## config.mk

```make
export PLATFORM = ihp-sg13g2
export DESIGN_NAME = fpa_param_addsub
export DESIGN_NICKNAME = d
export VERILOG_FILES = /design/src/rtl/fpa_param_addsub.sv
export SDC_FILE = /design/constraint.sdc
export NUM_CORES = 1
export LEC_CHECK = 0
export ABC_AREA = 0
export CORE_ASPECT_RATIO = 1.5
export CORE_MARGIN = 20
export CORE_UTILIZATION = 36
export CTS_BUF_LIST = sg13g2_buf_4 sg13g2_buf_8
export DETAILED_ROUTE_END_ITERATION = 7
export DONT_BUFFER_PORTS = 1
export GPL_TIMING_DRIVEN = 0
export PLACE_DENSITY = 0.58
export REMOVE_ABC_BUFFERS = 1
export SLEW_MARGIN = 20
export SYNTH_ARGS = -nofsm -noshare
export SYNTH_HDL_FRONTEND = slang
export SYNTH_SLANG_ARGS = --single-unit
export TNS_END_PERCENT = 1
```

## constraint.sdc

```tcl
create_clock -name clk -period 3.4 [get_ports clk]
set_clock_uncertainty 0.1 [all_clocks]
set_input_delay 0.51 -clock clk [delete_from_list [all_inputs] [get_ports clk]]
set_output_delay 0.51 -clock clk [all_outputs]
set_load 0.03 [all_outputs]
```

## src/rtl/fpa_param_addsub.sv

```systemverilog
// rtl/fpa_param_addsub.sv - multi-cycle parameterised float add/sub, truncating, no subnormals
module fpa_param_addsub #(
    parameter int EW = 4,
    parameter int MW = 3,
    localparam int W = EW + MW + 1
) (
    input  logic         clk,
    input  logic         clr,
    input  logic         start,
    output logic         in_ready,
    input  logic         op,
    input  logic [W-1:0] a,
    input  logic [W-1:0] b,
    output logic [W-1:0] ans,
    output logic [3:0]   ans_except,
    output logic         out_valid,
    input  logic         out_ready,
    output logic [2:0]   state
);

    typedef enum logic [2:0] {
        S_IDLE  = 3'd0,
        S_LOAD  = 3'd1,
        S_ALIGN = 3'd2,
        S_ADD   = 3'd3,
        S_NORM  = 3'd4,
        S_DONE  = 3'd5
    } state_t;

    localparam logic [EW-1:0] EXP_MAX   = '1;
    localparam logic [EW-1:0] EXP_ONE   = EW'(1);
    localparam logic [EW-1:0] ALIGN_MAX = EW'(MW + 1);

    state_t          st;
    logic [W-1:0]    a_r, b_r;
    logic            sign_r, sub_r, inexact_r;
    logic [EW-1:0]   exp_r, d_r;
    logic [MW:0]     sig_gt, sig_ls;
    logic [MW+1:0]   sum_r;

    // Operand ordering and special-case decode, used only in LOAD
    logic            a_inf, b_inf, a_is_gt, gt_zero, ls_zero, inf_sign;
    logic [W-1:0]    gt_w, ls_w;
    logic [EW-1:0]   gt_exp, ls_exp, exp_inc;

    always_comb begin
        a_inf    = (a_r[W-2:MW] == EXP_MAX);
        b_inf    = (b_r[W-2:MW] == EXP_MAX);
        inf_sign = a_inf ? a_r[W-1] : b_r[W-1];
        a_is_gt  = (a_r[W-2:0] >= b_r[W-2:0]);
        gt_w     = a_is_gt ? a_r : b_r;
        ls_w     = a_is_gt ? b_r : a_r;
        gt_exp   = gt_w[W-2:MW];
        ls_exp   = ls_w[W-2:MW];
        gt_zero  = (gt_exp == '0);
        ls_zero  = (ls_exp == '0);
        exp_inc  = exp_r + 1'b1;
    end

    assign state = st;

    always_ff @(posedge clk) begin
        if (clr) begin
            st         <= S_IDLE;
            in_ready   <= 1'b1;
            out_valid  <= 1'b0;
            ans        <= '0;
            ans_except <= '0;
            a_r        <= '0;
            b_r        <= '0;
            sign_r     <= 1'b0;
            sub_r      <= 1'b0;
            inexact_r  <= 1'b0;
            exp_r      <= '0;
            d_r        <= '0;
            sig_gt     <= '0;
            sig_ls     <= '0;
            sum_r      <= '0;
        end else begin
            case (st)
                S_IDLE: begin
                    if (start) begin
                        a_r        <= a;
                        b_r        <= {b[W-1] ^ op, b[W-2:0]};
                        ans_except <= '0;
                        in_ready   <= 1'b0;
                        st         <= S_LOAD;
                    end
                end

                S_LOAD: begin
                    if (a_inf || b_inf) begin
                        ans        <= {inf_sign, EXP_MAX, {MW{1'b0}}};
                        ans_except <= 4'b1000;
                        out_valid  <= 1'b1;
                        st         <= S_DONE;
                    end else begin
                        sign_r    <= gt_w[W-1];
                        sub_r     <= a_r[W-1] ^ b_r[W-1];
                        exp_r     <= gt_exp;
                        d_r       <= gt_exp - ls_exp;
                        sig_gt    <= gt_zero ? '0 : {1'b1, gt_w[MW-1:0]};
                        sig_ls    <= ls_zero ? '0 : {1'b1, ls_w[MW-1:0]};
                        inexact_r <= 1'b0;
                        st        <= ((gt_exp != ls_exp) && !ls_zero) ? S_ALIGN : S_ADD;
                    end
                end

                S_ALIGN: begin
                    // A shift past the whole significand drains it in a single cycle
                    if (d_r > ALIGN_MAX) begin
                        sig_ls    <= '0;
                        inexact_r <= 1'b1;
                        st        <= S_ADD;
                    end else begin
                        sig_ls    <= sig_ls >> 1;
                        inexact_r <= inexact_r | sig_ls[0];
                        d_r       <= d_r - 1'b1;
                        if (d_r == EXP_ONE)
                            st <= S_ADD;
                    end
                end

                S_ADD: begin
                    // gt >= ls after ordering and alignment, so the difference never goes negative
                    if (sub_r)
                        sum_r <= {1'b0, sig_gt} - {1'b0, sig_ls};
                    else
                        sum_r <= {1'b0, sig_gt} + {1'b0, sig_ls};
                    st <= S_NORM;
                end

                S_NORM: begin
                    if (sum_r == '0) begin
                        ans        <= '0;
                        ans_except <= {3'b001, inexact_r};
                        out_valid  <= 1'b1;
                        st         <= S_DONE;
                    end else if (sum_r[MW+1]) begin
                        if (exp_inc == EXP_MAX) begin
                            ans        <= {sign_r, EXP_MAX, {MW{1'b0}}};
                            ans_except <= {3'b100, inexact_r | sum_r[0]};
                        end else begin
                            ans        <= {sign_r, exp_inc, sum_r[MW:1]};
                            ans_except <= {3'b000, inexact_r | sum_r[0]};
                        end
                        out_valid <= 1'b1;
                        st        <= S_DONE;
                    end else if (!sum_r[MW]) begin
                        // Decrementing into exponent 0 would need a subnormal: flush to zero
                        if (exp_r == EXP_ONE) begin
                            ans        <= {sign_r, {EW{1'b0}}, {MW{1'b0}}};
                            ans_except <= {3'b011, inexact_r};
                            out_valid  <= 1'b1;
                            st         <= S_DONE;
                        end else begin
                            sum_r <= sum_r << 1;
                            exp_r <= exp_r - 1'b1;
                        end
                    end else begin
                        ans        <= {sign_r, exp_r, sum_r[MW-1:0]};
                        ans_except <= {3'b000, inexact_r};
                        out_valid  <= 1'b1;
                        st         <= S_DONE;
                    end
                end

                S_DONE: begin
                    if (out_ready) begin
                        out_valid <= 1'b0;
                        in_ready  <= 1'b1;
                        st        <= S_IDLE;
                    end
                end

                default: begin
                    out_valid <= 1'b0;
                    in_ready  <= 1'b1;
                    st        <= S_IDLE;
                end
            endcase
        end
    end

endmodule

```

==> results of run 1 <==
## path summary, 6_finish.rpt
check	slack [ps]	cells past startpoint	from	to
setup reg to reg	1350	10	state[1]	ans[3]
hold reg to reg	200	2	inexact_r	inexact_r
hold / removal	200	2	inexact_r	inexact_r
setup / recovery	1350	10	state[1]	ans[3]
## state kept, by name, summed over array words and instances, names as in the netlist, 3 cells and up
signal      count
exp_r           4
sig_gt          4
b_r             8
a_r             8
ans             8
d_r             4
sig_ls          4
ans_except      4
state           3
sum_r           5
## metrics by stage
stage	hold WS, ps	instance area, sq um	cells	power [mW]	util
2_1_floorplan	164	6810	495	2.03	-
3_3_place_gp	183	6810	495	2.23	0.360
3_5_place_dp	195	7000	521	2.30	0.370
4_1_cts	210	7440	545	2.89	0.393
5_1_grt	231	7440	545	3.06	0.393
6_report	203	7440	545	2.87	0.393
## metal layers
layer,up-vias,GRT usage,share of wire
Metal4,0,0.00518,0.060
Metal1,1779,-,-
Metal2,1496,0.147,0.55
Metal3,79,0.0788,0.39
Metal5,-,0,0
## power groups by stage
| stage | logic (mW) | clock network, mW | registers (mW) |
|---|---|---|---|
| 3_5_place_dp | 0.996 | 0 | 1.30 |
| 6_report | 0.999 | 0.575 | 1.30 |
| 5_1_grt | 1.12 | 0.620 | 1.31 |
| 4_1_cts | 1.00 | 0.593 | 1.30 |
| 3_3_place_gp | 0.897 | 0 | 1.33 |
| 2_1_floorplan | 0.740 | 0 | 1.29 |
## cell families after synthesis
family          after synthesis
compound gates              117
xor+xnor                     14
buf+inv                      62
flops                        57
mux                          11
other cells                   1
simple gates                223
## Yosys cell counts (4+ instances only)
master	instances
sg13g2_nand4_1	7
sg13g2_or3_1	4
sg13g2_nor2b_1	14
sg13g2_mux2_1	11
sg13g2_nand2_1	69
sg13g2_and3_1	6
sg13g2_and2_1	9
sg13g2_buf_1	20
sg13g2_nand3_1	9
sg13g2_o21ai_1	32
sg13g2_a21oi_1	51
sg13g2_nand2b_1	11
sg13g2_or2_1	9
sg13g2_buf_4	7
sg13g2_inv_1	16
sg13g2_nand3b_1	5
sg13g2_a21o_1	5
sg13g2_a22oi_1	12
sg13g2_dfrbpq_1	57
sg13g2_nor3_1	22
sg13g2_a221oi_1	16
sg13g2_xnor2_1	7
sg13g2_nor4_1	4
sg13g2_xor2_1	7
sg13g2_buf_8	8
sg13g2_nor2_1	47
sg13g2_buf_2	9
## final cells by class
class / instances / share of cell area
clock buffers: 17 / 0.0539
clock inverters: 7 / 0.00512
inverters: 16 / 0.0117
multi-input cells: 365 / 0.473
flip-flops and latches: 57 / 0.375
tie cells: 57 / 0.0556
repair buffers: 26 / 0.0254
## worst register-to-register path, stage by stage, from the launching register on
cell and delay (ps):
sg13g2_dfrbpq_1 270, sg13g2_buf_1 170, sg13g2_buf_1 180, sg13g2_nor2_1 130
sg13g2_and2_1 170, sg13g2_and2_1 170, sg13g2_nor2_2 110, sg13g2_nand3_1 220
sg13g2_buf_1 210, sg13g2_a21o_1 140, sg13g2_a21oi_1 70
==> results.md, run 1 <==
- The longest clock path from root to sink contains 2 buffers.
- The proportion of netlist area held by the largest area contributor is 0.398.
- STA classifies the critical path endpoint as a register.
- The count of port buffers added during placement is 0.
- After global routing the overflow that remains totals 0.
- The clock slew seen by the registers of the worst setup and hold paths is 30 ps.
- The checks that failed: max-fanout violations.
- The multiplexer share of the synthesized area is 0.0285.
- The count of nets left with antenna violations once routing finished came out at 0.
- The sequential share of power is 0.451.
- The number of hold violations in the final report is 0.
- The maximum net fanout on the critical path is 8.
- The post-synthesis xor/xnor area fraction is 0.0290.
- The routed length on Metal2 is 7.12 mm.
- The largest individual stage delay along the critical path comes from the cell sg13g2_dfrbpq_1.
- Of the total power, the share spent switching nets is 0.327.
- The floorplan step defined a die boundary enclosing 32500 sq um.
- The run finished, with violations left.
- The via count of the first global-routing pass was 3290.
- Walking the worst path, the cells encountered are buf_1 > buf_1 > nor2_1 > and2_1 > and2_1 > nor2_2 > nand3_1 > buf_1 > a21o_1 > a21oi_1.
- The max-capacitance violation count is 0.
- The required arrival time at the worst endpoint is 3400 ps.
- From bottom edge to top edge, the die measures 211 um.
- Across the whole layout, storage elements account for 2790 sq um.
- Wire segments on Metal3 add up to 5.12 mm in the final route.
- The CTS tree is built.
- In the synthesized netlist the dominant register cell turns out to be sg13g2_dfrbpq_1.
- Summed over all nets, wire length on Metal4 after detailed routing comes to 777 um.
- The number of iterations in the first detailed-routing pass is 4.
- The area fraction in compound gates after synthesis is 0.170.
- The pin count of the biggest net entering global routing is 52.
- Using the TritonRoute via totals, the vias-per-cell ratio works out to 6.15.
- The path class of the tightest hold or removal check is register to register.
- The die is 154 um wide.
- The total of cells resized after clock tree synthesis is 0.
- The top cell types in the final layout, fill and taps aside, are sg13g2_nand2_1 (69), sg13g2_dfrbpq_1 (57), sg13g2_tiehi (57).
- Of the total power, the clock network draws 0.200.
- For this run, the total global-route usage over all layers was measured as 0.0556.
- The max-fanout violation count was 1.
- Of the cells placed in the final design, the portion with a size suffix greater than 1 is 0.0404.
- For this design the total switching power over the nets is 0.939 mW.
- The number of pins exceeding their max-slew limit in the final report is 0.
- In this run the standard cell core region covers 18900 sq um.
- In this run the clock root is driven by a sg13g2_buf_8.
- The final weighted congestion in routability-driven placement is 0.492.
- In this run the core area contains 44 standard-cell rows.
- The post-CTS setup buffer count is 0.
- The post-detailed-placement half-perimeter wirelength is 10.1 mm.
- The most common library cell in the layout ignoring fill and taps is sg13g2_nand2_1.
- Together, buffers and inverters on the worst path number 3.
- The count of state elements after synthesis is 57.
- For this run, the number of Yosys warnings is 1.
- After detailed routing, the average wire length per cell comes to 23.9 um.
- The worst stage delay on the critical path is 270 ps.
- The number of sinks handled by clock tree synthesis is 57.
- During I/O placement, the number of pins put on the boundary was 38.
- Grouping stages by cell kind, the critical path spends the most delay in simple AND/OR/NAND/NOR gates.
- In this run the cell area of the synthesized design comes to 7010 sq um.
- The minimum clock period after layout is 2050 ps.
- The distinct cell type count after synthesis is 36.
- Across the placement rows, the number of tap cells is 0.
- The net count of the finished layout is 561.
- The total number of H-tree levels is 4.
- The initial antenna violation count is 0.
- The number of clock buffers inserted by TritonCTS is 17.
- After synthesis, the cell types taking the most area are sg13g2_dfrbpq_1 (40%), sg13g2_nand2_1 (7.1%), sg13g2_a21oi_1 (6.6%).
- The critical path startpoint category is a register.
- The total wirelength of the detailed-routed design is 13.0 mm.
- At the pin with the least slew margin, the transition time is 448 ps.
- The ratio of final minimum period to clock period is 0.603.
- The detailed-route via count is 3354.
- The startpoint-to-endpoint class of the critical path is register to register.
- The share of total power dissipated in combinational logic is 0.348.
- Across all setup checks in the final design, the least slack found is 1350 ps.
- Setup total negative slack on the finished layout was measured at 0 ps.
- The critical path's most frequent cell is sg13g2_buf_1.
- Averaged over all synthesized cells, the footprint is 14.5 sq um.
- The cell-internal power is 1.93 mW.
- The worst-case IR drop observed on VDD is 4.68 mV.
- In this run, the number of DRC markers left after iteration 0 of detailed routing was 172.
- The global-route wire length before repair is 20.3 mm.
- By area, the combinational part of the netlist is dominated by simple AND/OR/NAND/NOR gates.
- The post-synthesis simple-gate area fraction is 0.274.
- The number of filler cells placed in the layout is 1238.
- The instance count of the mapped netlist is 485.
- The hold-fix buffer count after cts is 0.
- The leakage power summed over all cells is 737 nW.
- Relative to the synthesized area, the layout overhead comes to 6.08%.
- The library cell occupying the most area in the post-synthesis netlist is sg13g2_dfrbpq_1.
- Setup repair after global routing left no endpoint under its margin.
- Measured against its own limit, the worst slew margin works out to 0.821.
- Prior to clock tree synthesis, the placed netlist has a worst setup slack of 1360 ps.
- For the worst-skew pair, the clock arrives at the later sink with an insertion delay of 230 ps.
- In the final layout, the multi-input gates occupy 3520 sq um.
- For this design the ratio of total power to cell area is 386 nW/um^2.
- The starting density of the core is 0.371.
- The worst endpoint data arrival time is 2050 ps.
- Setup violations remaining at the end of the flow were counted as 0.
- The maximum clock frequency is 0.488 GHz.
- The register area share after synthesis is 0.398.
- 0 antenna diodes ended up in the layout.
- For this run, design rule violations remaining after detail routing come to 0.
Note: power is estimated with default switching activity, not from simulation.
==> run 2, diff against run 1 <==
- ABC_AREA: 0 -> 1
- clock period: 3.4 -> 2.1 ns (I/O delays scaled with it)
==> run 2 against run 1 <==
  * The flow still finishes with violations (max-fanout violations)
  * Synthesized cell count decreased by 3.1%
  * Maximum frequency increased by 8.4%
  * Design area decreased by 2.8%
  * Final cell count increased by 2.6%
  * Sequential cell count unchanged
  * Utilization increased by 2.8 points
  * Largest power group unchanged
==> results.md, run 2 <==
- The instance count after placement with tap cells included is 529.
- The total number of H-tree levels is 4.
- The top cell types in the final layout, fill and taps aside, are sg13g2_a21oi_1 (68), sg13g2_nand2_1 (68), sg13g2_inv_1 (65).
- The worst setup path is of the register to register kind.
- The first global-routing pass estimated 20.0 mm of wire.
- The max-slew headroom at the worst pin is 0.847.
- Of the synthesized area, sequential elements account for 0.441.
- The number of pins exceeding their max-slew limit in the final report was 0.
- The number of iterations in the first detailed-routing pass is 4.
- The routed length per instance is 22.5 um.
- The leakage power summed over all cells is 635 nW.
- Counting I/O delays and the setup requirement, the final critical path takes 1890 ps.
- Of the total power, registers draw 0.437.
- The worst hold path belongs to the class input port to register.
- For the worst setup path, the data arrival time is 1890 ps.
- For the worst setup path, the data required time is 2100 ps.
- Before CTS, the worst setup slack after placement is -18.8 ps.
- Summing every instance area after synthesis gives 6330 sq um.
- The worst setup path is captured at a register.
- The starting density of the core is 0.369.
- The die span in y is 202 um.
- The tree built by TritonCTS fans out to 57 sinks.
- After detailed routing, the number of vias per cell comes to 5.83.
- The checks that failed: max-fanout violations.
- Across all setup checks in the final design, the least slack found is 209 ps.
- The die is 148 um wide.
- The floorplan die area is 30000 sq um.
- The yosys synthesis warning count is 1.
- Of the total power, the share spent switching nets is 0.361.
- The area growth from synthesis to layout is 14.2%.
- The measured slew at the worst slew-check pin is 384 ps.
- The clock slew seen by the registers of the worst setup and hold paths is 30 ps.
- The root cell of the clock tree is sg13g2_buf_8.
- The post-detailed-placement half-perimeter wirelength is 9.80 mm.
- The number of rows in the core area is 42.
- The final weighted congestion in routability-driven placement is 0.495.
- The total core area is 17100 sq um.
- The combinational group share of total power is 0.377.
- The share of layout cells above drive strength 1 is 0.0841.
- TritonCTS built the clock tree.
- The final layout contains 575 nets.
- The average size of a mapped cell is 13.5 sq um.
- After detailed routing, the total wire length is 12.6 mm.
- Max-cap violations in this run came to 0.
- The number of tap cells added at floorplan is 0.
- Sorting the synthesized cells by how often they occur yields sg13g2_a21oi_1 (68), sg13g2_nand2_1 (68), sg13g2_o21ai_1 (61).
- The count of port buffers added during placement is 0.
- Sorting the synthesized cells by area gives the leading types as sg13g2_dfrbpq_1 (44%), sg13g2_a21oi_1 (9.7%), sg13g2_o21ai_1 (8.7%).
- The final route contains 3258 vias.
- The largest registers in the layout are a_r x8, ans x8, b_r x8.
- The library cell occupying the most area in the post-synthesis netlist is sg13g2_dfrbpq_1.
- The instance count of the mapped netlist is 470.
- At the end of the flow the core is filled with cells to 0.422.
- After synthesis, the netlist uses 31 different library cells.
- The total I/O pin count is 38.
- The antenna violation net count after detailed routing is 0.
- Along the worst path, the maximum fanout reaches 8.
- The number of hold violations in the final report is 0.
- The run finished, with violations left.
- The number of antenna repair diodes is 0.
- The longest clock path from root to sink contains 2 buffers.
- The count of state elements after synthesis is 57.
- The proportion of netlist area held by the largest area contributor is 0.441.
- The pin count of the biggest net entering global routing is 20.
- The max-fanout violation count is 1.
- Setup violations remaining at the end of the flow were counted as 0.
- The number of clock buffers inserted by TritonCTS is 17.
- Dividing the final minimum period by the clock period gives 0.901.
- For this run, design rule violations remaining after detail routing come to 0.
- The worst-case register-to-register setup slack is 210 ps.
- The post-layout total power is 5.00 mW.
- The total global-route track usage is 0.0611.
- IR analysis of the VDD net gives a maximum drop of 8.74 mV.
- The ratio of total power to cell area is 691 nW/um^2.
- Counting the fill cells in the layout gives 1134.
- The via count of the first global-routing pass is 3155.
- Excluding fillers, the count of instances in the completed layout stands at 559.
- The initial antenna violation count was 0.
- Timing would allow up to 0.529 GHz.
- The detailed router finished its first iteration with 197 violations.
- The cell-internal power is 3.19 mW.
- The later-pin clock latency in the skew report is 230 ps.
- Summed over all layers, the global routing overflow is 0.
- The most frequently used flop master after synthesis is sg13g2_dfrbpq_1.
- The critical path startpoint category is a register.
- The switching component of the power is 1.81 mW.
- Setup total negative slack on the finished layout was measured at 0 ps.
- The part of the total power dissipated in the clock network is 0.186.
[run 2: critical path: stages (launching register included)]
cell,delay [ps]
sg13g2_dfrbpq_2,240
sg13g2_nor2_1,110
sg13g2_inv_1,60
sg13g2_nor2_2,120
sg13g2_inv_4,40
sg13g2_buf_1,150
sg13g2_nor2_2,110
sg13g2_nand3_1,120
sg13g2_nor2_2,120
sg13g2_inv_1,90
sg13g2_nand3_1,90
sg13g2_nor2b_2,90
sg13g2_buf_1,160
sg13g2_o21ai_1,120
sg13g2_a21oi_1,50
[run 2: cell families after synthesis]
kind of cell              Yosys count  share of synthesized area
and+or+nand+nor                   174                      0.228
other                               1                    0.00115
buffers and inverters              81                     0.0840
AOI/OAI and AO/OA                 143                      0.213
xor gates and xnor gates           14                     0.0321
DFF                                57                      0.441
[run 2: power by group through the flow]
stage | Clock (mW) | Combinational (mW) | Sequential, mW
6_report | 0.930 | 1.88 | 2.18
2_1_floorplan | 0 | 1.32 | 2.14
3_5_place_dp | 0 | 1.78 | 2.20
4_1_cts | 0.955 | 1.79 | 2.19
5_1_grt | 1.00 | 2.14 | 2.22
3_3_place_gp | 0 | 1.69 | 2.20
[run 2: timing repair]
item | in CTS | in global routing
setup buffers | 1 | 5
resized for setup | 0 | 7
pin swaps | 1 | 3
gates cloned | 0 | 0
endpoints found under the setup margin | 6 | 16
hold buffers | 0 | 0
hold endpoints to repair | 0 | 0
[run 2: cell type report]
| type | count | area [sq um] | area share |
|---|---|---|---|
| clock buffer | 17 | 401 | 0.0555 |
| timing repair buffer | 26 | 207 | 0.0286 |
| sequential | 57 | 2800 | 0.387 |
| inverter | 64 | 367 | 0.0507 |
| clock inverter | 7 | 38.1 | 0.00527 |
| multi-input combinational | 331 | 3010 | 0.416 |
| tie | 57 | 414 | 0.0572 |
[run 2: final timing paths]
check / start / endpoint / depth (start not counted)
min: clr / ans[0] / 1
min reg2reg: sig_gt[1] / sig_gt[1] / 2
max: state[1] / ans[4] / 14
max reg2reg: state[1] / ans[4] / 14
[run 2: per-layer routing]
layer | vias up | routed length, um | global-route usage
Metal5 | - | 0 | 0
Metal2 | 1436 | 7160 | 0.171
Metal3 | 91 | 4770 | 0.0836
Metal4 | 0 | 663 | 0
Metal1 | 1731 | - | -
[run 2: stage by stage]
step	cell area [sq um]	hold WS, ps
after floorplan	6570	177
after global placement	6570	189
after detailed placement	6720	191
after CTS	7160	35.0
after global routing	7230	23.9
final	7230	39.2
==> run 3, diff against run 2 <==
- CORE_MARGIN: 20 -> unset
- HOLD_SLACK_MARGIN: unset -> 0.05
==> run 3 against run 2 <==
  * The flow still finishes with violations (max-fanout violations)
  * First-iteration DRC count fell by 3.6%
  * Die area fell by 5.8%
  * Critical path depth rose by 4
  * Sequential share of layout area fell by 0.14 points
  * Largest cell class unchanged
==> results.md, run 3 (synthesis results as in run 2) <==
- Derived from the worst setup path, the maximum achievable clock frequency is 0.514 GHz.
- STA classifies the critical path endpoint as a register.
- The run finished, with violations left.
- The total global-route track usage is 0.0631.
- The tool flagged a number of max-cap violations equal to 0.
- The critical path starts at b_r[3].
- The worst-path cell with the longest stage delay is sg13g2_dfrbpq_1.
- The first detailed-routing pass ran for 4 iterations.
- The maximum net fanout on the critical path is 8.
- The total wirelength of the detailed-routed design is 12.5 mm.
- The register area is 2800 sq um.
- Traced cell by cell, the critical path runs through xor2_1 > nor2b_2 > nand2_2 > nand2_2 > nand2_2 > nand2_2 > nand2_2 > nand2_2 > buf_1 > buf_2 > nand2_1 > nand3_1 > nand2_1 > nand2_1 > nand2_1 > nand3_1 > nand2_1 > a21oi_1.
- The layout has 1126 filler cells.
- In this run the tightest slew margin relative to its limit is 0.840.
- The per-cell via count in the routed design is 5.65.
- The later-pin clock latency in the skew report is 230 ps.
- The number of tap cells added at floorplan is 0.
- In this run the remaining antenna-violating nets after routing total 0.
- The clock slew seen by the registers of the worst setup and hold paths is 30 ps.
- For this design the top-level I/O count stands at 38.
- The worst endpoint data arrival time is 1950 ps.
- The worst path in the final design needs a cycle of 1940 ps, including I/O delays and setup.
- The first global-routing pass estimated 19.4 mm of wire.
- The checks that failed: max-fanout violations.
- The starting density of the core is 0.369.
- Of the cells placed in the final design, the portion with a size suffix greater than 1 is 0.0802.
- Dividing the detail-routed wire length by the instance count gives 22.3 um.
- The number of rows in the core area is 42.
- Of the available clock period, the critical path in the final layout requires 0.926.
- Buffers placed on the I/O ports in this run total 0.
- From synthesis to final layout, the design area changed by 14.6%.
- The pin count of the biggest net entering global routing is 17.
- The endpoint of the worst-slack reg-to-reg timing path is d_r[2].
- The fraction of the core area covered by cells at the end of the flow is 0.423.
- The origin of the critical flop-to-flop path is b_r[3].
- In the final layout, the multi-input gates occupy 3000 sq um.
- In the layout the commonest cells are sg13g2_a21oi_1 (68), sg13g2_nand2_1 (68), sg13g2_inv_1 (65).
- The die covers 28300 sq um.
- Setup violations remaining at the end of the flow were counted as 0.
- For the worst setup path, the data required time is 2110 ps.
- The total core area is 17100 sq um.
- The congestion estimate from routability-driven global placement came to 0.470.
- In the routed design, unresolved DRC markers number 0.
- The die boundary width is 143 um.
- The final-layout setup total negative slack is 0 ps.
- Setup repair after global routing left no endpoint under its margin.
- In this run the worst setup path terminates at d_r[2].
- The largest registers in the layout are a_r x8, ans x8, b_r x8.
- The number of cells on the worst reg-to-reg path is 18.
- The CTS tree is built.
- The HPWL after detailed placement is 9.75 mm.
- In this run the clock root is driven by a sg13g2_buf_8.
- On the critical path the largest part of the delay comes from simple AND/OR/NAND/NOR gates.
- For this run, the post-layout net count is 577.
- The number of hold violations in the final report came to 0.
- Setup slack closes at 156 ps.
- The startpoint-to-endpoint class of the critical path is register to register.
- The first-iteration detailed-routing DRC count is 190.
- The leakage power summed over all cells is 636 nW.
- The worst-case clock buffer depth is 2.
- The path length in cells of the critical path is 18.
- For this design the ratio of total power to cell area is 686 nW/um^2.
- The number of pins exceeding their max-slew limit in the final report was 0.
- VDD sags by at most 9.26 mV.
- The worst-case register-to-register setup slack is 160 ps.
- The largest single stage delay on the critical path is 230 ps.
- The number of antenna repair diodes is 0.
- The final route contains 3169 vias.
- The max-fanout violation count is 1.
- At the pin with the least slew margin, the transition time is 401 ps.
- By instance count, the cell type seen most on the critical path is sg13g2_nand2_2.
- The worst min-delay path class is input port to register.
- The initial antenna violation count came to 0.
- The via count of the first global-routing pass is 3057.
- The number of clock buffers inserted by TritonCTS is 17.
- STA classifies the critical path startpoint as a register.
- The minimum setup slack after placement is -36.6 ps.
- The die is 197 um tall.
- Counting every sink on the clock net gives 57.
- The sum of buffers and inverters on the critical path is 2.
- The total number of H-tree levels is 4.
- The total overflow left after global routing is 0.
run 3: cell count changes in the layout (fill, tap and decap cells not counted):
cell                  previous run  this run
sg13g2_nor2_2                    6         5
sg13g2_buf_4                     2         1
sg13g2_nor2_1                   37        38
sg13g2_buf_2                     2         3
sg13g2_dfrbpq_2                  3         2
sg13g2_dfrbpq_1                 54        55
sg13g2_dlygate4sd3_1             0         2
run 3: worst min-delay path by stage:
stage,start,end,cells past startpoint
6_report,a[7],a_r[7],2
5_1_grt,clr,state[0],2
4_1_cts,a[7],a_r[7],2
3_5_place_dp,sig_gt[1],sig_gt[1],2
3_3_place_gp,sig_gt[1],sig_gt[1],2
2_1_floorplan,sig_gt[1],sig_gt[1],2
run 3: layout make-up:
class                   count  area share
clock inverters             7     0.00525
flip-flops and latches     57       0.386
multi-input cells         331       0.414
tie cells                  57      0.0570
clock buffers              17      0.0553
repair buffers             28      0.0323
inverters                  64      0.0505
run 3: layer usage:
metal,up-vias,global-route usage,wire [um]
Metal5,-,0,0
Metal4,0,0.00300,567
Metal3,69,0.0857,4730
Metal2,1370,0.172,7210
Metal1,1730,-,-
run 3: what timing repair did:
item,4_1_cts,5_1_grt
hold endpoints to repair,12,0
setup endpoints to repair,6,17
resized for setup,0,6
setup buffers,1,3
hold buffers,2,0
pin swaps,1,2
run 3: power breakdown:
part	internal [mW]	switching, mW
combinational	0.641	1.22
clock	0.597	0.341
sequential	1.92	0.259
total	3.16	1.81
run 3: stage by stage:
stage          power (mW)  instance area [sq um]  cells  hold WS (ps)
6_report             4.97                   7250    561          97.5
5_1_grt              5.31                   7250    561          93.3
4_1_cts              4.94                   7200    556          87.4
3_5_place_dp         3.98                   6720    529           191
3_3_place_gp         3.88                   6570    509           189
2_1_floorplan        3.46                   6570    509           177
